==> config.mk <==
export PLATFORM = asap7
export DESIGN_NAME = piso_frame_serializer
export DESIGN_NICKNAME = d
export VERILOG_FILES = /design/src/rtl/serial_tx_pkg.sv /design/src/rtl/bit_period_counter.sv /design/src/rtl/piso_frame_serializer.sv
export SDC_FILE = /design/constraint.sdc
export NUM_CORES = 1
export LEC_CHECK = 0
export ABC_AREA = 0
export CORE_ASPECT_RATIO = 1.5
export CORE_MARGIN = 1.2
export CORE_UTILIZATION = 55
export CORNER = TC
export CTS_CLUSTER_DIAMETER = 8
export CTS_CLUSTER_SIZE = 20
export DETAILED_ROUTE_END_ITERATION = 16
export DONT_BUFFER_PORTS = 1
export GPL_TIMING_DRIVEN = 1
export PLACE_DENSITY_LB_ADDON = 0.05
export SLEW_MARGIN = 20
export SYNTH_ARGS = -nofsm -noshare
export SYNTH_HDL_FRONTEND = slang
export SYNTH_SLANG_ARGS = --single-unit
==> constraint.sdc <==
# times in ps, capacitances in fF
create_clock -name CLOCK_50 -period 230 [get_ports CLOCK_50]
set_clock_uncertainty 20 [all_clocks]
set_input_delay 11.5 -clock CLOCK_50 [delete_from_list [all_inputs] [get_ports CLOCK_50]]
set_output_delay 11.5 -clock CLOCK_50 [all_outputs]
set_load 2 [all_outputs]
==> src/rtl/serial_tx_pkg.sv <==
// Shared definitions for the serial transmit/receive family: FSM encoding,
// line levels and the frame-length helper.
package serial_tx_pkg;

  typedef enum logic [2:0] {
    ST_IDLE,
    ST_START,
    ST_DATA,
    ST_PARITY,
    ST_STOP
  } tx_state_t;

  localparam logic LINE_IDLE   = 1'b1;
  localparam logic START_LEVEL = 1'b0;

  // Clock cycles occupied by one complete frame, start bit through last stop bit.
  function automatic int unsigned frame_cycles(input int unsigned data_width,
                                               input int unsigned clk_div,
                                               input int unsigned stop_bits,
                                               input int unsigned parity_en);
    return (1 + data_width + parity_en + stop_bits) * clk_div;
  endfunction

endpackage

==> src/rtl/bit_period_counter.sv <==
// Divides the system clock by CLK_DIV and flags the last cycle of each serial
// bit period; a synchronous clear realigns the count at frame start.
module bit_period_counter #(
  parameter int CLK_DIV = 16
) (
  input  logic clk,
  input  logic clear,
  input  logic enable,
  output logic strobe
);

  localparam int CNT_W = $clog2(CLK_DIV) + 1;
  localparam logic [CNT_W-1:0] LAST = CNT_W'(CLK_DIV - 1);

  logic [CNT_W-1:0] div_cnt;

  // NOTE: sequential state is written with non-blocking assignments only, so
  // every register samples the pre-edge values of the others.
  always_ff @(posedge clk) begin
    if (clear) begin
      div_cnt <= '0;
    end else if (enable) begin
      div_cnt <= (div_cnt == LAST) ? '0 : div_cnt + CNT_W'(1);
    end
  end

  // Gated by enable so CLK_DIV=1 does not strobe while the line is idle.
  assign strobe = enable && (div_cnt == LAST);

endmodule

==> src/rtl/piso_frame_serializer.sv <==
// Parallel-in/serial-out framed transmitter: latches a word on a valid/ready
// handshake and sends start, data, optional parity and stop bits, line idles high.
module piso_frame_serializer
  import serial_tx_pkg::*;
#(
  parameter int DATA_WIDTH = 8,
  parameter int CLK_DIV    = 16,
  parameter int STOP_BITS  = 1,
  parameter int MSB_FIRST  = 0,
  parameter int PARITY_EN  = 0,
  parameter int PARITY_ODD = 0
) (
  input  logic                  CLOCK_50,
  input  logic                  Reset,
  input  logic [DATA_WIDTH-1:0] Tx_Data,
  input  logic                  Tx_Valid,
  output logic                  Tx_Ready,
  output logic                  Serial_Out,
  output logic                  Busy,
  output logic                  Bit_Strobe
);

  localparam int BIT_W = $clog2(DATA_WIDTH) + 1;
  localparam logic [BIT_W-1:0]      LAST_BIT  = BIT_W'(DATA_WIDTH - 1);
  localparam logic                  LAST_STOP = 1'(STOP_BITS - 1);
  localparam logic [DATA_WIDTH-1:0] FILL_MSB  = DATA_WIDTH'(1) << (DATA_WIDTH - 1);

  tx_state_t             state, next_state;
  logic [BIT_W-1:0]      bit_cnt;
  logic                  stop_cnt;
  logic [DATA_WIDTH-1:0] shreg, shreg_shift;
  logic                  parity_q;
  logic                  bit_strobe, accept, last_bit, last_stop, serial_next;

  function automatic logic out_bit(input logic [DATA_WIDTH-1:0] v);
    return (MSB_FIRST != 0) ? v[DATA_WIDTH-1] : v[0];
  endfunction

  assign last_bit   = (bit_cnt == LAST_BIT);
  assign last_stop  = (stop_cnt == LAST_STOP);
  assign Tx_Ready   = !Reset && ((state == ST_IDLE) ||
                                 (state == ST_STOP && last_stop && bit_strobe));
  assign accept     = Tx_Valid && Tx_Ready;
  assign Bit_Strobe = bit_strobe;

  bit_period_counter #(.CLK_DIV(CLK_DIV)) u_bit_period_counter (
    .clk    (CLOCK_50),
    .clear  (Reset || accept),
    .enable (Busy),
    .strobe (bit_strobe)
  );

  always_ff @(posedge CLOCK_50) begin
    if (Reset) state <= ST_IDLE;
    else       state <= next_state;
  end

  // NOTE: every always_comb output gets a default first, so no path can infer a latch.
  always_comb begin
    next_state = state;
    unique case (state)
      ST_IDLE:   if (accept) next_state = ST_START;
      ST_START:  if (bit_strobe) next_state = ST_DATA;
      ST_DATA:   if (bit_strobe && last_bit)
                   next_state = (PARITY_EN != 0) ? ST_PARITY : ST_STOP;
      ST_PARITY: if (bit_strobe) next_state = ST_STOP;
      ST_STOP:   if (bit_strobe && last_stop)
                   next_state = accept ? ST_START : ST_IDLE;
      default:   next_state = ST_IDLE;
    endcase
  end

  // Serial_Out is registered, so this selects the level of the bit that starts at the coming edge.
  always_comb begin
    Busy        = (state != ST_IDLE);
    shreg_shift = (MSB_FIRST != 0) ? ((shreg << 1) | DATA_WIDTH'(1))
                                   : ((shreg >> 1) | FILL_MSB);
    serial_next = Serial_Out;
    if (accept) begin
      serial_next = START_LEVEL;
    end else if (bit_strobe) begin
      unique case (state)
        ST_START: serial_next = out_bit(shreg);
        ST_DATA:  serial_next = last_bit ? ((PARITY_EN != 0) ? parity_q : LINE_IDLE)
                                         : out_bit(shreg_shift);
        default:  serial_next = LINE_IDLE;
      endcase
    end
  end

  // NOTE: the shift register has an explicit reset value (all ones) so a
  // reset can never leave stale data bits queued for the line.
  always_ff @(posedge CLOCK_50) begin
    if (Reset) begin
      Serial_Out <= LINE_IDLE;
      shreg      <= '1;
      parity_q   <= 1'b0;
      bit_cnt    <= '0;
      stop_cnt   <= 1'b0;
    end else begin
      Serial_Out <= serial_next;
      if (accept) begin
        shreg    <= Tx_Data;
        parity_q <= (PARITY_ODD != 0) ? ~^Tx_Data : ^Tx_Data;
        bit_cnt  <= '0;
        stop_cnt <= 1'b0;
      end else if (bit_strobe) begin
        if (state == ST_DATA) begin
          shreg   <= shreg_shift;
          bit_cnt <= last_bit ? '0 : bit_cnt + BIT_W'(1);
        end
        if (state == ST_STOP) begin
          stop_cnt <= last_stop ? 1'b0 : 1'b1;
        end
      end
    end
  end

endmodule

=== After elaboration in Yosys (flattened, before gate mapping) ===
Index checks and enable logic that the tools add are counted.

* Output and inout bits: 4
* Flip-flop bits (word level): 22

* Reductions and logical operators: 19
* Bitwise logic cells: 1
* Equal/unequal tests: 11
* Multiplexer cells: 17
* Add/subtract/negate cells: 2

{| class="wikitable"
|+ Operators with widths
! operator !! number
|-
| 2-to-1 mux 8 bit || 3
|-
| 2-to-1 mux 3 bit || 5
|-
| case mux 3 bit (5 select lines) || 1
|-
| != test 2 bit (second input constant) || 5
|-
| logical AND 1 bit || 7
|-
| == test 3 x 2 -> 1 bit (second input constant) || 2
|-
| AND reduction 2 bit || 3
|-
| adder 5 x 1 -> 5 bit (second input constant) || 1
|-
| == test 5 x 4 -> 1 bit (second input constant) || 1
|-
| 2-to-1 mux 1 bit || 5
|-
| 2-to-1 mux 5 bit || 1
|-
| AND reduction 5 bit || 1
|-
| adder 4 x 1 -> 4 bit (second input constant) || 1
|-
| == test 4 x 3 -> 1 bit (second input constant) || 1
|-
| 2-to-1 mux 4 bit || 1
|-
| nonzero test 2 bit || 2
|-
| == test 3 x 1 -> 1 bit (second input constant) || 1
|-
| == test 3 bit (second input constant) || 1
|-
| logical NOT 3 bit || 1
|-
| nonzero test 3 bit || 1
|-
| logical OR 1 bit || 2
|-
| case mux 1 bit (2 select lines) || 1
|-
| OR reduction 2 bit || 1
|-
| logical NOT 1 bit || 1
|-
| NOT 1 bit || 1
|}

=== Logic depth before layout (Yosys ltp) ===
Gate-level depths: netlist (run 1).

* Depth after elaboration: 9
* Gate-level depth with buffers: 7
* Gate-level depth less buffers: 5

=== Hierarchy ===
Synthesis (run 1) repeated with hierarchy kept, for this count alone.

* Cells, all modules: 114
* Area total of the unflattened synthesis: 15.353 um^2

{| class="wikitable"
|+ Modules (own cells, without submodules)
! module !! area an instance (um^2) !! instances !! cells an instance
|-
| piso_frame_serializer || 12.028 || 1 || 91
|-
| bit_period_counter || 3.324 || 1 || 23
|}

=== Worst setup path after synthesis (run 1) ===
Ideal clock, no wire load.

* Path type: reg2reg
* Start point: register u_bit_period_counter.div_cnt[0]
* End point: register shreg[6]
* Period minus slack after synthesis: 265.4 ps
* Data required time: 190.2 ps
* Stages on the path, launching flop included: 7
* Buffers on the path: 1
* Data arrival time: 225.6 ps
* Slack: -35.4 ps
* Cell sequence: DFFHQNx1 -> OR4x1 -> NOR2x2 -> OA21x2 -> BUFx6f -> AO21x1 -> AO31x2

* Word-level cells in the longest chain between the ends: 8

{| class="wikitable"
|+ RTL lines
! what !! line !! text
|-
| start: declaration || bit_period_counter.sv:15 || <nowiki>logic [CNT_W-1:0] div_cnt;</nowiki>
|-
| start signal: assignment || bit_period_counter.sv:23 || <nowiki>div_cnt <= (div_cnt == LAST) ? '0 : div_cnt + CNT_W'(1);</nowiki>
|-
| == test 5 x 4 -> 1 bit * || bit_period_counter.sv:28 || <nowiki>assign strobe = enable && (div_cnt == LAST);</nowiki>
|-
| logical AND 1 bit * || bit_period_counter.sv:28 ||
|-
| logical AND 1 bit || piso_frame_serializer.sv:42 || <nowiki>(state == ST_STOP && last_stop && bit_strobe));</nowiki>
|-
| logical OR 1 bit || piso_frame_serializer.sv:41 || <nowiki>assign Tx_Ready = !Reset && ((state == ST_IDLE) ||</nowiki>
|-
| logical AND 1 bit || piso_frame_serializer.sv:41 ||
|-
| logical AND 1 bit || piso_frame_serializer.sv:43 || <nowiki>assign accept = Tx_Valid && Tx_Ready;</nowiki>
|-
| nonzero test 2 bit (no source line) || n/a ||
|-
| AND reduction 2 bit (no source line) || n/a ||
|-
| end signal: assignment || piso_frame_serializer.sv:103 || <nowiki>shreg <= Tx_Data;</nowiki>
|-
| end signal: assignment || piso_frame_serializer.sv:109 || <nowiki>shreg <= shreg_shift;</nowiki>
|-
| end: declaration || piso_frame_serializer.sv:31 || <nowiki>logic [DATA_WIDTH-1:0] shreg, shreg_shift;</nowiki>
|}

Mark *: on every way between the ends. The rest lies on a longest branch, timed or not.
A chain may end at the register's enable or synchronous reset.

=== Final worst setup path (run 1) ===
* Start point: register u_bit_period_counter.div_cnt[2]
* End point: output port Bit_Strobe

* Word-level cells in the longest chain between the ends: 2

{| class="wikitable"
|+ RTL lines
! what !! line !! text
|-
| == test 5 x 4 -> 1 bit || bit_period_counter.sv:28 ||
|-
| logical AND 1 bit || bit_period_counter.sv:28 ||
|-
| end: declaration || piso_frame_serializer.sv:20 || <nowiki>output logic Bit_Strobe</nowiki>
|}

Every way passes these cells.

==> run_results.csv, run 1 <==
group,metric,value,unit
finish,nFillCells,131,
placement,place_inst,179,
placement,port_buffers,0,
critical_path,rrSetupSlack,-28,ps
placement,dpl.hpwl,207,um
drt,vias_per_cell,5.44,
synth,synth_top_area_cell,"DFFHQNx1",
drt,drt_drc_violations_left,0,
placement,placed_cell_area,17.9,sq um
drt,wl,297,um
timing,max_slew_margin,85.0,%
critical_path,cp.required,199,ps
synth,syn-cell-area,15.1,sq um
critical_path,crit_path_start_kind,"flip-flop",
critical_path,cp.arrival,229,ps
synth,ys_ff_latch,21,
synth,ys_seq_area_share,40.7,%
timing,drv_slew,0,
synth,synthFlopType,"DFFHQNx1",
timing,hold_viol,0,
critical_path,regToRegEndpoint,"bit_cnt[2]",
synth,ys_warn_count,1,
global_routing,grt_use_total,6.67,%
critical_path,crit_top_cell,"BUFx6f",
floorplanning,coreArea,26.2,sq um
finish,finalNonFillerCells,216,
finish,area_growth,40.8,%
outcome,violations,"setup timing",
clock_network,htreeDepth,1,
clock_network,clkSinkCount,21,
drt,via_count,1176,
critical_path,cp-end-kind,"primary output",
clock_network,clk_pin_slew_worst_paths,36,ps
worst_hold_path,hp-class,"input port to flip-flop",
drt,firstDrtPassIters,4,
power,peakVddDrop,5.39,mV
synth,synth_area_leaders,"DFFHQNx1 (41%), AND3x1 (6.4%), AO221x1 (5.8%), AO21x1 (5.2%), OA21x2 (4.7%)",
critical_path,worstPathMaxFanout,5,
timing,timing.final.crit_share,113,%
synth,synth_commonest_cells,"DFFHQNx1 (21), INVx1 (16), AND3x1 (11)",
synth,async_flop_share,0,%
critical_path,cp.depth,5,
clock_network,cts_buffer_depth,2,
critical_path,timing.critical_path.from,"u_bit_period_counter.div_cnt[2]",
drt,wire_per_inst,1.38,um
global_routing,grtUsagem4,1.70,%
timing,fin_crit,261,ps
timing,fmax,3830,MHz
power,finalPower,0.000216,W
timing,rsz0062_at_grt,"true",
global_routing,overflow,0,
synth,postSynthAreaPerCell,0.132,sq um
global_routing,grt_pass1_wl,499,um
timing,finalSetupViolCount,23,
global_routing,grt_busiest_layer,"M3",
floorplanning,dieWidth,6.67,um
flow_run,max-cap-violations,0,
timing,finalWorstSetupSlack,-30.9,ps
placement,gp_congestion,0.455,
critical_path,r2r-start,"u_bit_period_counter.div_cnt[2]",
synth,yosysMostFrequentCell,"DFFHQNx1",
drt,m4_length,14,um
global_routing,grt_max_degree,16,
critical_path,critPathKind,"flip-flop to primary output",
critical_path,crit_path_top_delay_cell,"DFFHQNx1",
clock_network,cts-root-buf,"BUFx2",
drt,wl_m2,100,um
finish,drive_gt1_share,52.9,%
floorplanning,fp.dieH,8.81,um
finish,final_area,21.2,sq um
critical_path,cp-endpoint,"Bit_Strobe",
global_routing,gr-usage-m2,13.0,%
critical_path,cp_cell_sequence,"OR4x1, NOR2x2, BUFx6f, AND2x4, BUFx6f",
synth,syn_nets,125,
floorplanning,row_count,23,
outcome,outcome,"complete, but fails checks",
power,powerDensity,10200,nW/um^2
timing,tightest_slew,48.0,ps
drt,ant_nets,0,
floorplanning,start_util,57.6,%
synth,synth.distinct_cells,27,
critical_path,worstRegToRegCells,6,
critical_path,critPathMaxStageDelay,60,ps
floorplanning,dieArea,58.8,sq um
drt,drt_iter0_drc,29,
global_routing,grt_pass1_vias,1223,
finish,finalCoreUtilization,81.0,%
critical_path,path_delay_family,"simple AND/OR/NAND/NOR gates",
power,leakage,21.7,nW
timing,whs,0.0705,ps
synth,synth_top_area_share,40.7,%
finish,n_antenna_cell,0,
clock_network,clk_latency,49,ps
drt,m3_length,169,um
finish,final_nets,182,
clock_network,cts_tree,"done",
clock_network,numCtsBuffers,3,
global_routing,m3_usage,14.8,%
critical_path,critical_path_buf_inv_count,2,
floorplanning,ios,15,
synth,synthCells,114,
[per-stage QoR]
| step | setup TNS (ps) | worst slack, ps |
|---|---|---|
| 6_report | -402 | -30.9 |
| 5_1_grt | -575 | -38.1 |
| 4_1_cts | -439 | -31.1 |
| 3_5_place_dp | -391 | -32.5 |
| 3_3_place_gp | -333 | -27.1 |
| 2_1_floorplan | -502 | -34.9 |
[worst reg2reg max path, stage delays in order (launching register included)]
cell and delay, ps:
DFFHQNx1 60, OR4x1 50, NOR2x2 15, BUFx6f 20
AND2x6 31, AND3x1 31, OA21x2 23
[sequential cells by signal (all words and copies together) (netlist names)]
name and flops:
u_bit_period_counter.div_cnt 5, Serial_Out 1, bit_cnt 4, state 3, shreg 8
[routing by layer]
layer	share of wire, %	vias up
M6	0	0
M4	4.7	13
M3	57	38
M7	0	-
M2	34	624
M5	4.0	0
M1	-	501
[cells in the final DEF (no fill, tap or decap), drive strengths merged]
master  count
BUF        61
DFFHQN     21
INV        17
AND3       11
AO21        9
AND2        8
OA21        7
AO221       6
NOR2        6
NAND2       4
OR4         3
AOI21       3
OA211       3
OR2         2
XOR2        2
AND4        1
AO32        1
OR3         1
NAND3       1
OAI21       1
XNOR2       1
AO31        1
[worst min-delay path by stage]
stage / cells after the start / endpoint / slack (ps) / startpoint
after global routing: 4 / shreg[1] / 0.9 / Tx_Data[1]
after floorplan: 1 / shreg[7] / 2 / Tx_Data[7]
after CTS: 4 / shreg[1] / 0.09 / Tx_Data[1]
final: 4 / shreg[1] / 0.07 / Tx_Data[1]
after detailed placement: 1 / shreg[7] / 3 / Tx_Data[7]
after global placement: 1 / shreg[7] / 3 / Tx_Data[7]
[power by group]
| group | switching (W) | internal [W] |
|---|---|---|
| clock | 0.0000348 | 0.0000317 |
| combinational | 0.0000148 | 0.0000195 |
| sequential | 0.00000226 | 0.000113 |
[layout make-up]
cell class | instances | area [sq um] | share of cell area, %
Timing Repair Buffer | 57 | 4.81 | 22.7
Sequential cell | 21 | 6.12 | 28.9
Tap cell | 46 | 1.34 | 6.33
Clock buffer | 4 | 0.423 | 1.99
Inverter | 17 | 0.787 | 3.71
Multi-Input combinational cell | 71 | 7.71 | 36.4
[cells by family after synthesis]
family          count (synthesis)  share of synthesized area [%]
compound gates                 31                           23.5
flops                          21                           40.7
simple gates                   37                           23.9
xor+xnor                        3                           3.19
buf+inv                        22                           8.71
[repair_timing]
| action | in CTS | in global routing |
|---|---|---|
| hold endpoints to repair | 21 | 0 |
| pin swaps | 4 | 6 |
| gates resized for setup | 7 | 2 |
| endpoints found under the setup margin | 21 | 24 |
| setup buffers | 3 | 2 |
| hold buffers | 28 | 0 |
(Power assumes the default switching activity.)
==> run 2, diff against run 1 <==
--- a/config.mk
+++ b/config.mk
@@ -7,7 +7,7 @@
 export LEC_CHECK = 0
 export ABC_AREA = 0
 export CORE_ASPECT_RATIO = 1.5
-export CORE_MARGIN = 1.2
+export CORE_MARGIN = 1
 export CORE_UTILIZATION = 55
 export CORNER = TC
 export CTS_CLUSTER_DIAMETER = 8
==> run_results.csv, run 2 (synthesis results as in run 1) <==
group,metric,value,unit
outcome,outcome,"complete, but fails checks",
outcome,violations,"setup timing",
placement,port_buffers,0,
clock_network,numCtsBuffers,3,
timing,fmax,3620,MHz
critical_path,crit_top_cell,"BUFx6f",
clock_network,clkSinkCount,21,
finish,nFillCells,107,
drt,wl,315,um
global_routing,grt_use_total,7.82,%
power,p_comb_share,16.7,%
timing,finalWorstSetupSlack,-46.1,ps
finish,drive_gt1_share,54.8,%
timing,max_slew_margin,84.1,%
floorplanning,coreArea,26.2,sq um
clock_network,cts_buffer_depth,2,
finish,seq_area,6.12,sq um
floorplanning,dieWidth,6.27,um
global_routing,grt_pass1_vias,1295,
critical_path,cp.required,199,ps
floorplanning,fp.dieH,8.41,um
finish,multi_input_area,8.11,sq um
clock_network,htreeDepth,1,
power,pwr-share-seq,53.1,%
power,clkPwrFrac,30.2,%
placement,gp_congestion,0.513,
power,p_switching,0.0000520,W
global_routing,grt_pass1_wl,531,um
floorplanning,ios,15,
finish,largest-register,"shreg",
drt,firstDrtPassIters,3,
critical_path,critPathMaxStageDelay,60,ps
critical_path,cp-end-kind,"primary output",
placement,place_ws,-27.4,ps
timing,tightest_slew,50.8,ps
floorplanning,row_count,23,
power,internal-power,0.000165,W
finish,top_regs,"shreg (8), u_bit_period_counter.div_cnt (5), bit_cnt (4)",
timing,rsz0062_at_grt,"true",
drt,wire_per_inst,1.41,um
drt,via_count,1245,
global_routing,grt_max_degree,13,
timing,finalSetupViolCount,23,
clock_network,cts-root-buf,"BUFx2",
placement,dpl.hpwl,208,um
finish,finalCoreUtilization,84.8,%
clock_network,clk_pin_slew_worst_paths,37,ps
timing,hold_viol,0,
timing,timing.final.crit_share,120,%
critical_path,critPathKind,"flip-flop to primary output",
floorplanning,start_util,57.6,%
power,finalPower,0.000217,W
drt,ant_nets,0,
power,powerDensity,9770,nW/um^2
finish,final_nets,189,
drt,vias_per_cell,5.58,
flow_run,max-cap-violations,0,
drt,drt_iter0_drc,24,
clock_network,cts_tree,"done",
floorplanning,dieArea,52.7,sq um
power,leakage,23.8,nW
worst_hold_path,hp-class,"input port to flip-flop",
timing,fin_crit,276,ps
critical_path,cp_cell_sequence,"OR4x1, NOR2x2, BUFx6f, BUFx6f, AND2x4, BUFx6f",
finish,largest_reg_flops,8,
critical_path,crit_path_top_delay_cell,"DFFHQNx1",
finish,mostFrequentLayoutCell,"BUFx2",
finish,area_growth,47.2,%
power,peakVddDrop,5.72,mV
critical_path,worstPathMaxFanout,4,
finish,n_antenna_cell,0,
finish,finalNonFillerCells,223,
critical_path,cp.arrival,245,ps
global_routing,overflow,0,
timing,whs,5.33,ps
placement,place_inst,178,
drt,drt_drc_violations_left,0,
finish,final_cell_mix,"BUFx2 (31), BUFx3 (25), DFFHQNx1 (21), INVx1 (15), AND3x1 (11)",
clock_network,clk_latency,48,ps
critical_path,crit_path_start_kind,"flip-flop",
timing,drv_slew,0,
power,switching_share,24.0,%
==> run 2: worst paths after layout <==
kind,to,slack [ps],start,cells after the start
worst max register to register,state[1],-39,u_bit_period_counter.div_cnt[2],8
worst max-delay path,Bit_Strobe,-46,u_bit_period_counter.div_cnt[2],6
worst min register to register,shreg[4],45,shreg[4],2
worst min-delay path,shreg[6],5,Tx_Data[6],5
==> run 2: stage by stage <==
stage	area, sq um	TNS [ps]
floorplan	15.2	-502
global placement	17.9	-314
detailed placement	17.9	-366
CTS	21.8	-629
global route	22.2	-789
finish	22.2	-640
==> run 2: power by group through the flow <==
stage	Combinational, W	Sequential, W	Clock [W]
after detailed placement	0.0000241	0.000120	0
final	0.0000361	0.000115	0.0000655
after global routing	0.0000375	0.000115	0.0000687
after global placement	0.0000238	0.000120	0
after CTS	0.0000341	0.000115	0.0000655
after floorplan	0.0000211	0.000119	0
==> run 2: per-layer routing <==
layer  vias to the layer above  wire length, um  GRT usage (%)
M4                          11               14           1.77
M7                           -                0              0
M5                           0                7           2.44
M1                         519                -              -
M2                         672              107           13.8
M6                           0                0              0
M3                          43              185           19.4
==> run 2: final cells by class <==
type / count / share of cell area, %
clock buffers: 4 / 1.91
inverters: 17 / 3.55
multi-input cells: 74 / 36.6
flip-flops and latches: 21 / 27.6
well taps: 46 / 6.05
repair buffers: 61 / 24.3
==> run 2: repair_timing <==
action / CTS / global route
hold buffers: 27 / 1
gates resized for setup: 11 / 4
hold endpoints to repair: 21 / 1
pin swaps: 14 / 13
gates cloned: 3 / 0
setup endpoints to repair: 24 / 24
setup buffers: 8 / 3
==> run 2: worst max-delay path, delay by kind of cell, from the launching register on <==
kind                   cells  cell delay [ps]
and+or+nand+nor            3               84
DFF                        1               60
buffers and inverters      3               51
==> run 3, diff against run 2 <==
--- a/config.mk
+++ b/config.mk
@@ -8,7 +8,7 @@
 export ABC_AREA = 0
 export CORE_ASPECT_RATIO = 1.5
 export CORE_MARGIN = 1
-export CORE_UTILIZATION = 55
+export CORE_UTILIZATION = 35
 export CORNER = TC
 export CTS_CLUSTER_DIAMETER = 8
 export CTS_CLUSTER_SIZE = 20
@@ -19,4 +19,6 @@
 export SLEW_MARGIN = 20
 export SYNTH_ARGS = -nofsm -noshare
 export SYNTH_HDL_FRONTEND = slang
+export SYNTH_HIERARCHICAL = 1
+export SYNTH_MINIMUM_KEEP_SIZE = 0
 export SYNTH_SLANG_ARGS = --single-unit
==> run_results.csv, run 3 <==
group,metric,value,unit
clock_network,htreeDepth,1,
timing,rsz0062_at_grt,"true",
timing,finalSetupTns,-2166,ps
timing,finalWorstSetupSlack,-108,ps
finish,top_regs,"shreg (8), u_bit_period_counter/div_cnt (5), bit_cnt (4)",
clock_network,cts_tree,"done",
critical_path,critical_path_buf_inv_count,3,
timing,max_slew_margin,86.5,%
timing,fin_crit,338,ps
finish,final_nets,151,
synth,synth_area_leaders,"DFFHQNx1 (40%), AO221x1 (6.6%), INVx1 (6.3%), AND3x1 (4.0%), AO21x1 (4.0%)",
finish,final_cell_mix,"DFFHQNx1 (21), INVx1 (18), BUFx3 (17)",
drt,vias_per_cell,5.38,
global_routing,grt_pass1_vias,1101,
drt,wire_per_inst,1.45,um
drt,drt_drc_violations_left,0,
clock_network,cts-root-buf,"BUFx2",
global_routing,grt_pass1_wl,460,um
clock_network,clk_pin_slew_worst_paths,37,ps
finish,largest_reg_flops,8,
power,peakVddDrop,3.72,mV
synth,synthCells,114,
critical_path,rrSetupSlack,-108,ps
clock_network,clkSinkCount,21,
floorplanning,dieArea,74.9,sq um
timing,fmax,2960,MHz
outcome,outcome,"complete, but fails checks",
synth,synthFlopType,"DFFHQNx1",
placement,dpl.hpwl,214,um
placement,placed_cell_area,18.1,sq um
timing,whs,-71.3,ps
floorplanning,fp.dieH,10.1,um
worst_hold_path,hold_end,"state[2]",
synth,syn-cell-area,15.4,sq um
floorplanning,dieWidth,7.41,um
placement,port_buffers,0,
finish,final_area,19.5,sq um
finish,mostFrequentLayoutCell,"DFFHQNx1",
critical_path,crit_top_cell,"OR5x1",
clock_network,clk_latency,48,ps
finish,largest-register,"shreg",
critical_path,worstRegToRegCells,10,
power,leakage,18.5,nW
critical_path,crit_path_top_delay_cell,"DFFHQNx1",
power,powerDensity,10600,nW/um^2
flow_run,max-cap-violations,0,
worst_hold_path,hp-class,"input port to flip-flop",
critical_path,critPathMaxStageDelay,62,ps
synth,synth_top_area_cell,"DFFHQNx1",
critical_path,cp_cell_sequence,"AND3x1, INVx2, INVx3, OR5x1, NOR2x2, BUFx6f, NAND2x2, OR5x1, XOR2x2, AND2x2",
worst_hold_path,hp-start,"Reset",
critical_path,critPathKind,"flip-flop to flip-flop",
synth,yosysMostFrequentCell,"INVx1",
finish,finalCoreUtilization,46.5,%
critical_path,cp-end-kind,"flip-flop",
synth,synth_top_area_share,39.9,%
critical_path,r2r-start,"state[0]",
synth,synth_commonest_cells,"INVx1 (22), DFFHQNx1 (21), AND3x1 (7), AO21x1 (7), AO221x1 (7)",
placement,place_ws,-115,ps
synth,synth.distinct_cells,30,
synth,ys_ff_latch,21,
critical_path,crit_path_start_kind,"flip-flop",
synth,async_flop_share,0,%
critical_path,cp.required,248,ps
global_routing,grt_use_total,5.04,%
placement,gp_congestion,0.526,
floorplanning,ios,15,
synth,ys_seq_area_share,39.9,%
drt,wl,286,um
clock_network,postCtsHoldBufs,2,
floorplanning,coreArea,41.9,sq um
timing,timing.final.crit_share,147,%
global_routing,overflow,0,
outcome,violations,"hold timing, setup timing",
critical_path,worstPathMaxFanout,4,
floorplanning,start_util,36.7,%
critical_path,regToRegEndpoint,"bit_cnt[2]",
worst_hold_path,hold-path-cell-count,1,
timing,tightest_slew,43.2,ps
timing,drv_slew,0,
finish,drive_gt1_share,41.7,%
critical_path,path_delay_family,"simple AND/OR/NAND/NOR gates",
global_routing,grt_max_degree,12,
synth,syn_nets,125,
synth,postSynthAreaPerCell,0.135,sq um
critical_path,cp.arrival,356,ps
clock_network,cts_buffer_depth,2,
clock_network,numCtsBuffers,3,
timing,hold_viol,18,
synth,ys_warn_count,33,
drt,drt_iter0_drc,45,
finish,n_antenna_cell,0,
floorplanning,row_count,29,
finish,area_growth,26.8,%
timing,finalSetupViolCount,23,
drt,ant_nets,0,
drt,via_count,1060,
drt,firstDrtPassIters,4,
-- run 3: changes by cell type in the layout (fill, tap and decap cells not counted), sizes merged, moves of 2 or more --
cell	change
AND4	+2
OR3	+4
AND2	-5
OA21	-7
AND3	-2
BUF	-35
NOR2	-3
OR5	+2
INV	+6
OR4	-2
-- run 3: repair_timing --
action / in CTS / in global routing
hold endpoints to repair: 21 / 18
setup buffers: 2 / 2
resized for setup: 5 / 5
setup endpoints to repair: 23 / 23
pin swaps: 9 / 3
gates cloned: 1 / 0
-- run 3: layer usage --
layer	GRT usage, %	up-vias	wire [um]
M1	-	442	-
M2	8.79	564	100
M3	10.9	48	150
M4	2.57	6	27
M5	2.19	0	8
M6	0	0	0
M7	0	-	0
-- run 3: area by class of cell --
class | count | area (sq um)
multi-input cells | 65 | 7.58
well taps | 58 | 1.69
clock buffers | 4 | 0.292
repair buffers | 26 | 2.65
inverters | 23 | 1.12
fillers | 232 | 22.4
flip-flops and latches | 21 | 6.12
-- run 3: power by group --
part           switching (W)  internal (W)
clock              0.0000344     0.0000178
combinational      0.0000177     0.0000198
sequential        0.00000237      0.000114
-- run 3: worst max path at each step --
stage	to	cells past startpoint	from	slack, ps
after floorplan	u_bit_period_counter/div_cnt[2]	12	state[0]	-153
after global placement	bit_cnt[2]	10	state[0]	-113
after detailed placement	u_bit_period_counter/div_cnt[2]	11	state[0]	-115
after CTS	bit_cnt[2]	10	state[0]	-107
after global routing	bit_cnt[2]	10	state[0]	-116
final	bit_cnt[2]	10	state[0]	-108
-- run 3: logic make-up after synthesis --
kind of cell / share of synthesized area, %
AND/OR/NAND/NOR: 23.0
AO/OA/AOI/OAI: 22.5
buffers and inverters: 11.5
flip-flops: 39.9
XOR/XNOR: 3.13
-- run 3: stage by stage --
step	total power [W]	cells
2_1_floorplan	0.000148	114
3_3_place_gp	0.000155	186
3_5_place_dp	0.000155	186
4_1_cts	0.000205	195
5_1_grt	0.000211	197
6_report	0.000206	197
